$ cat config.mk
export PLATFORM = asap7
export DESIGN_NAME = multicycle_controller
export DESIGN_NICKNAME = d
export VERILOG_FILES = /design/src/rtl/multicycle_controller.sv
export SDC_FILE = /design/constraint.sdc
export NUM_CORES = 1
export LEC_CHECK = 0
export BUFFER_PORTS_ARGS = -buffer_cell BUFx4_ASAP7_75t_R
export CORE_ASPECT_RATIO = 2
export CORE_MARGIN = 1.5
export CORE_UTILIZATION = 35
export CORNER = TC
export DETAILED_ROUTE_END_ITERATION = 8
export PLACE_DENSITY = 0.69
export SLEW_MARGIN = 20
export SYNTH_ARGS = -nofsm -noshare
export SYNTH_HDL_FRONTEND = slang
export SYNTH_SLANG_ARGS = --single-unit
$ cat constraint.sdc
# times in ps, capacitances in fF
create_clock -name clk -period 300 [get_ports clk]
set_input_delay 60 -clock clk [delete_from_list [all_inputs] [get_ports clk]]
set_output_delay 60 -clock clk [all_outputs]
set_load 1 [all_outputs]
$ cat src/rtl/multicycle_controller.sv
// Multicycle control FSM: fetch/decode/execute/memory/writeback.
// Moore strobes, memory wait timeout, trap state, retired counter.
module multicycle_controller #(
  parameter int CNT_W   = 32,
  parameter int TIMEOUT = 15
) (
  input  logic             clk,
  input  logic             reset,
  input  logic [6:0]       opcode,
  input  logic             mem_ready,
  input  logic             trap_clear,
  output logic             pc_write,
  output logic             ir_write,
  output logic             reg_write,
  output logic             mem_read,
  output logic             mem_write,
  output logic             alu_src,
  output logic             mem2reg,
  output logic [1:0]       alu_op,
  output logic [2:0]       state,
  output logic             trap,
  output logic [1:0]       trap_cause,
  output logic [CNT_W-1:0] instret
);

  localparam int WAIT_W =
    (TIMEOUT > 1) ? $clog2(TIMEOUT + 1) : 1;

  typedef enum logic [2:0] {
    S_FETCH     = 3'd0,
    S_DECODE    = 3'd1,
    S_EXECUTE   = 3'd2,
    S_MEMORY    = 3'd3,
    S_WRITEBACK = 3'd4,
    S_TRAP      = 3'd7
  } state_t;

  typedef enum logic [1:0] {
    C_R, C_I, C_LOAD, C_STORE
  } class_t;

  state_t            st_q, st_d;
  class_t            cls_q, cls_d;
  logic [WAIT_W-1:0] wcnt_q, wcnt_d;
  logic [1:0]        cause_q, cause_d;
  logic              ret;
  logic              wait_hit;
  logic              is_mem;

  // One more idle cycle would make the wait count reach TIMEOUT.
  assign wait_hit = (TIMEOUT > 0) &&
                    (int'(wcnt_q) + 1 >= TIMEOUT);
  assign is_mem   = (cls_q == C_LOAD) ||
                    (cls_q == C_STORE);

  // State, class, wait, cause and retired-count registers.
  always_ff @(posedge clk or negedge reset) begin
    if (!reset) begin
      st_q    <= S_FETCH;
      cls_q   <= C_R;
      wcnt_q  <= '0;
      cause_q <= 2'b00;
      instret <= '0;
    end else begin
      st_q    <= st_d;
      cls_q   <= cls_d;
      wcnt_q  <= wcnt_d;
      cause_q <= cause_d;
      if (ret) instret <= instret + 1'b1;
    end
  end

  // Next state; wait count is zero outside a stalled access.
  always_comb begin
    st_d    = st_q;
    cls_d   = cls_q;
    cause_d = cause_q;
    wcnt_d  = '0;
    ret     = 1'b0;
    unique case (st_q)
      S_FETCH: begin
        if (mem_ready) begin
          st_d = S_DECODE;
        end else if (wait_hit) begin
          st_d    = S_TRAP;
          cause_d = 2'b10;
        end else begin
          wcnt_d = wcnt_q + 1'b1;
        end
      end
      S_DECODE: begin
        st_d = S_EXECUTE;
        case (opcode)
          7'b0110011: cls_d = C_R;
          7'b0010011: cls_d = C_I;
          7'b0000011: cls_d = C_LOAD;
          7'b0100011: cls_d = C_STORE;
          default: begin
            st_d    = S_TRAP;
            cause_d = 2'b01;
          end
        endcase
      end
      S_EXECUTE: begin
        st_d = is_mem ? S_MEMORY : S_WRITEBACK;
      end
      S_MEMORY: begin
        if (mem_ready) begin
          if (cls_q == C_STORE) begin
            st_d = S_FETCH;
            ret  = 1'b1;
          end else begin
            st_d = S_WRITEBACK;
          end
        end else if (wait_hit) begin
          st_d    = S_TRAP;
          cause_d = 2'b10;
        end else begin
          wcnt_d = wcnt_q + 1'b1;
        end
      end
      S_WRITEBACK: begin
        st_d = S_FETCH;
        ret  = 1'b1;
      end
      S_TRAP: begin
        if (trap_clear) begin
          st_d    = S_FETCH;
          cause_d = 2'b00;
        end
      end
      default: begin
        st_d    = S_TRAP;
        cause_d = 2'b01;
      end
    endcase
  end

  // Moore strobes from state, latched class and mem_ready.
  always_comb begin
    pc_write  = 1'b0;
    ir_write  = 1'b0;
    reg_write = 1'b0;
    mem_read  = 1'b0;
    mem_write = 1'b0;
    alu_src   = 1'b0;
    mem2reg   = 1'b0;
    alu_op    = 2'b00;
    unique case (st_q)
      S_FETCH: begin
        mem_read = 1'b1;
        ir_write = mem_ready;
      end
      S_EXECUTE: begin
        alu_src = (cls_q != C_R);
        alu_op  = is_mem ? 2'b00 : 2'b10;
      end
      S_MEMORY: begin
        alu_src   = 1'b1;
        mem_read  = (cls_q == C_LOAD);
        mem_write = (cls_q == C_STORE);
        pc_write  = (cls_q == C_STORE) && mem_ready;
      end
      S_WRITEBACK: begin
        alu_src   = (cls_q != C_R);
        alu_op    = is_mem ? 2'b00 : 2'b10;
        reg_write = 1'b1;
        pc_write  = 1'b1;
        mem2reg   = (cls_q == C_LOAD);
      end
      default: ;
    endcase
  end

  assign state      = st_q;
  assign trap       = (st_q == S_TRAP);
  assign trap_cause = cause_q;

endmodule

==> results.json <==
{
  "run_status": "complete, but fails checks",
  "violations": "setup timing",
  "ys_top_cells_by_count": "43 x DFFASRHQNx1, 41 x INVx1, 27 x XNOR2x2",
  "cp_slowest_cell": "DFFASRHQNx1",
  "rsz0062_at_grt": "true",
  "htree_levels": 2,
  "placementRows": 51,
  "syn_inst": 236,
  "cts_tree": "built",
  "io_pins": 58,
  "p_per_area_nw_per_um2": 13400,
  "first_pass_iters": 3,
  "gr-usage-m3_pct": 13.0,
  "die_h_um": 17.2,
  "ys_types": 35,
  "cp_max_fo": 3,
  "power.leakage_nw": 46.7,
  "cap_violations": 0,
  "synth-seq-cells": 43,
  "finalHoldViolCount": 0,
  "drv_slew": 0,
  "grt_start_max_net_pins": 44,
  "setup-violations-final": 6,
  "port_buffers": 56,
  "cp-end-kind": "output pin",
  "drive_gt1_share_pct": 44.8,
  "max_freq_mhz": 3110,
  "ctsHoldBuffers": 0,
  "grtUsageTotal_pct": 5.66,
  "drt_iter0_drc": 27,
  "period_share_pct": 107,
  "vias": 2632,
  "path_class": "reg -> out",
  "n_antenna_cell": 0,
  "grtUsagem2_pct": 10.4,
  "clk_latency_ps": 58,
  "place_ws_ps": -1.19,
  "floorplan.initialDensity_pct": 36.3,
  "slew_headroom_pct": 66.5,
  "irDropWorstVdd_mv": 3.23,
  "fin_setup_tns_ps": -73.4,
  "netlist_top_cells_area": "DFFASRHQNx1 47%, XNOR2x2 12%, OR3x1 6.0%, INVx1 5.1%, OR4x1 3.2%",
  "path_cells": "AND2x4, BUFx6f, AND2x4, AO21x1, AO22x2, BUFx6f",
  "ant_nets": 0,
  "clk_pin_slew_ps": 28,
  "ys.flop_type": "DFFASRHQNx1",
  "grt-ovfl-total": 0,
  "chipWidth_um": 10.1,
  "grtUsagem4_pct": 2.23,
  "area_growth_pct": 46.9,
  "synth_area_leader_cell": "DFFASRHQNx1",
  "max_stage_delay_ps": 74,
  "avgViaCountPerCell": 5.39,
  "yosysWarnings": 1,
  "hold_path_class": "in -> async",
  "finClkSkew_ps": 3.71,
  "synth_seq_area_share_pct": 46.5,
  "dp.final_hpwl_um": 606,
  "nets": 396,
  "layout_setup_ws_ps": -21.4,
  "synth.most_common_cell": "DFFASRHQNx1",
  "crit_required_ps": 240,
  "startpoint_type": "flop",
  "place_congestion": 0.532,
  "drt_wl_total_um": 788,
  "fin_crit_ps": 321,
  "yosysTopAreaCellShare_pct": 46.5,
  "worstPathArrival_ps": 261,
  "drc_errors": 0,
  "grt_pass1_wl_mm": 1.27,
  "top_usage_layer": "M3",
  "core_area_um2": 96.7,
  "syn_area_um2": 35.1,
  "grt_pass1_vias": 2653,
  "cts-root-buf": "BUFx4",
  "cts_buffer_depth": 2,
  "die_area_um2": 173,
  "clock_sinks": 43,
  "syn_avg_cell_area_um2": 0.149,
  "worstMarginPinSlew_ps": 107,
  "synthArstFlopShare_pct": 100,
  "cts_made_buffers": 5,
  "post_drt_wl_per_cell_um": 1.61
}
[routing by layer]
metal / vias up / part of all wire (%) / routed length, um
M6: 0 / 0 / 0
M5: 0 / 2.5 / 20
M2: 1456 / 34 / 267
M4: 26 / 7.5 / 59
M3: 128 / 56 / 441
M7: - / 0 / 0
M1: 1022 / - / -
[logic make-up after synthesis]
group           after synthesis  synth area share (%)
xor+xnor                     35                  16.1
flops                        43                  46.5
buf+inv                      49                  7.03
simple gates                 88                  24.4
compound gates               19                  5.70
other cells                   2                 0.250
[path summary, 6_finish.rpt]
check                      depth (start not counted)  slack, ps               startpoint                         to
max                                                6        -21     state[1]$_DFFE_PN0P_                    alu_src
min                                                1         15                    reset    instret[16]$_DFFE_PN0P_
max reg2reg                                        8         -4     state[1]$_DFFE_PN0P_  trap_cause[0]$_DFFE_PN0P_
min reg2reg                                        2         65  instret[31]$_DFFE_PN0P_    instret[31]$_DFFE_PN0P_
max in group asynchronous                          1        251                    reset        wcnt_q[0]$_DFF_PN0_
min in group clk                                   3         46                opcode[4]       cls_q[1]$_DFFE_PN0P_
[registers in the layout, indices dropped and copies added (netlist names)]
signal      count
cls_q           2
instret        32
trap_cause      2
state           3
wcnt_q          4
[final cells by class]
| cell class | instances | area, um^2 |
|---|---|---|
| Fill cell | 507 | 45.2 |
| Tie cell | 44 | 1.92 |
| Sequential cell | 43 | 16.3 |
| Tap cell | 102 | 2.97 |
| Timing Repair Buffer | 107 | 11.0 |
| Multi-Input combinational cell | 142 | 16.6 |
| Inverter | 42 | 1.87 |
| Clock inverter | 3 | 0.292 |
| Clock buffer | 5 | 0.510 |
[metrics by stage]
step | util [%] | instances | power (mW) | hold slack (ps) | instance area [um^2]
6_report | 53.3 | 488 | 0.691 | 15.2 | 51.5
5_1_grt | 53.3 | 488 | 0.719 | 15.4 | 51.5
4_1_cts | 52.4 | 482 | 0.676 | 16.7 | 50.6
3_5_place_dp | 49.4 | 460 | 0.505 | 66.0 | 47.7
3_3_place_gp | 49.4 | 460 | 0.505 | 65.7 | 47.7
2_1_floorplan | - | 278 | 0.387 | 38.8 | 36.9
[cell usage in the layout (no fill, tap or decap), types with 2 or more instances in the layout]
cell,count
AND4x1,5
OR5x1,6
BUFx4f,5
OAI21x1,2
DFFASRHQNx1,43
AND2x2,4
OR4x1,11
NOR3x1,2
BUFx6f,14
AO21x1,8
AND3x1,9
INVx4,2
BUFx3,39
INVx1,40
TIEHIx1,43
OR4x2,2
OR2x2,3
NOR2x1,6
NAND2x1,7
XNOR2x1,3
OR3x1,24
INVx2,2
XNOR2x2,27
BUFx4,54
XOR2x2,5
NAND2x2,2
OA21x2,4
AND2x4,3
[report_power, final]
group          switching, mW  internal, mW  total (mW)
clock                 0.0630        0.0360      0.0990
sequential            0.0208         0.157       0.178
combinational          0.171         0.243       0.414
total                  0.255         0.436       0.691
[critical path, delay by kind of cell, from the launching register on]
kind / cells / cell delay (ps)
AND/OR/NAND/NOR: 2 / 47
flip-flops: 1 / 74
buffers and inverters: 2 / 33
AO/OA/AOI/OAI: 2 / 49
[timing repair]
item / 4_1_cts / 5_1_grt
gates resized for setup: 24 / 11
setup endpoints to repair: 10 / 20
setup buffers: 14 / 5
cloned: 0 / 1
hold endpoints to repair: 0 / 0
pin swaps: 12 / 7
Note: power is estimated with default switching activity, not from simulation.
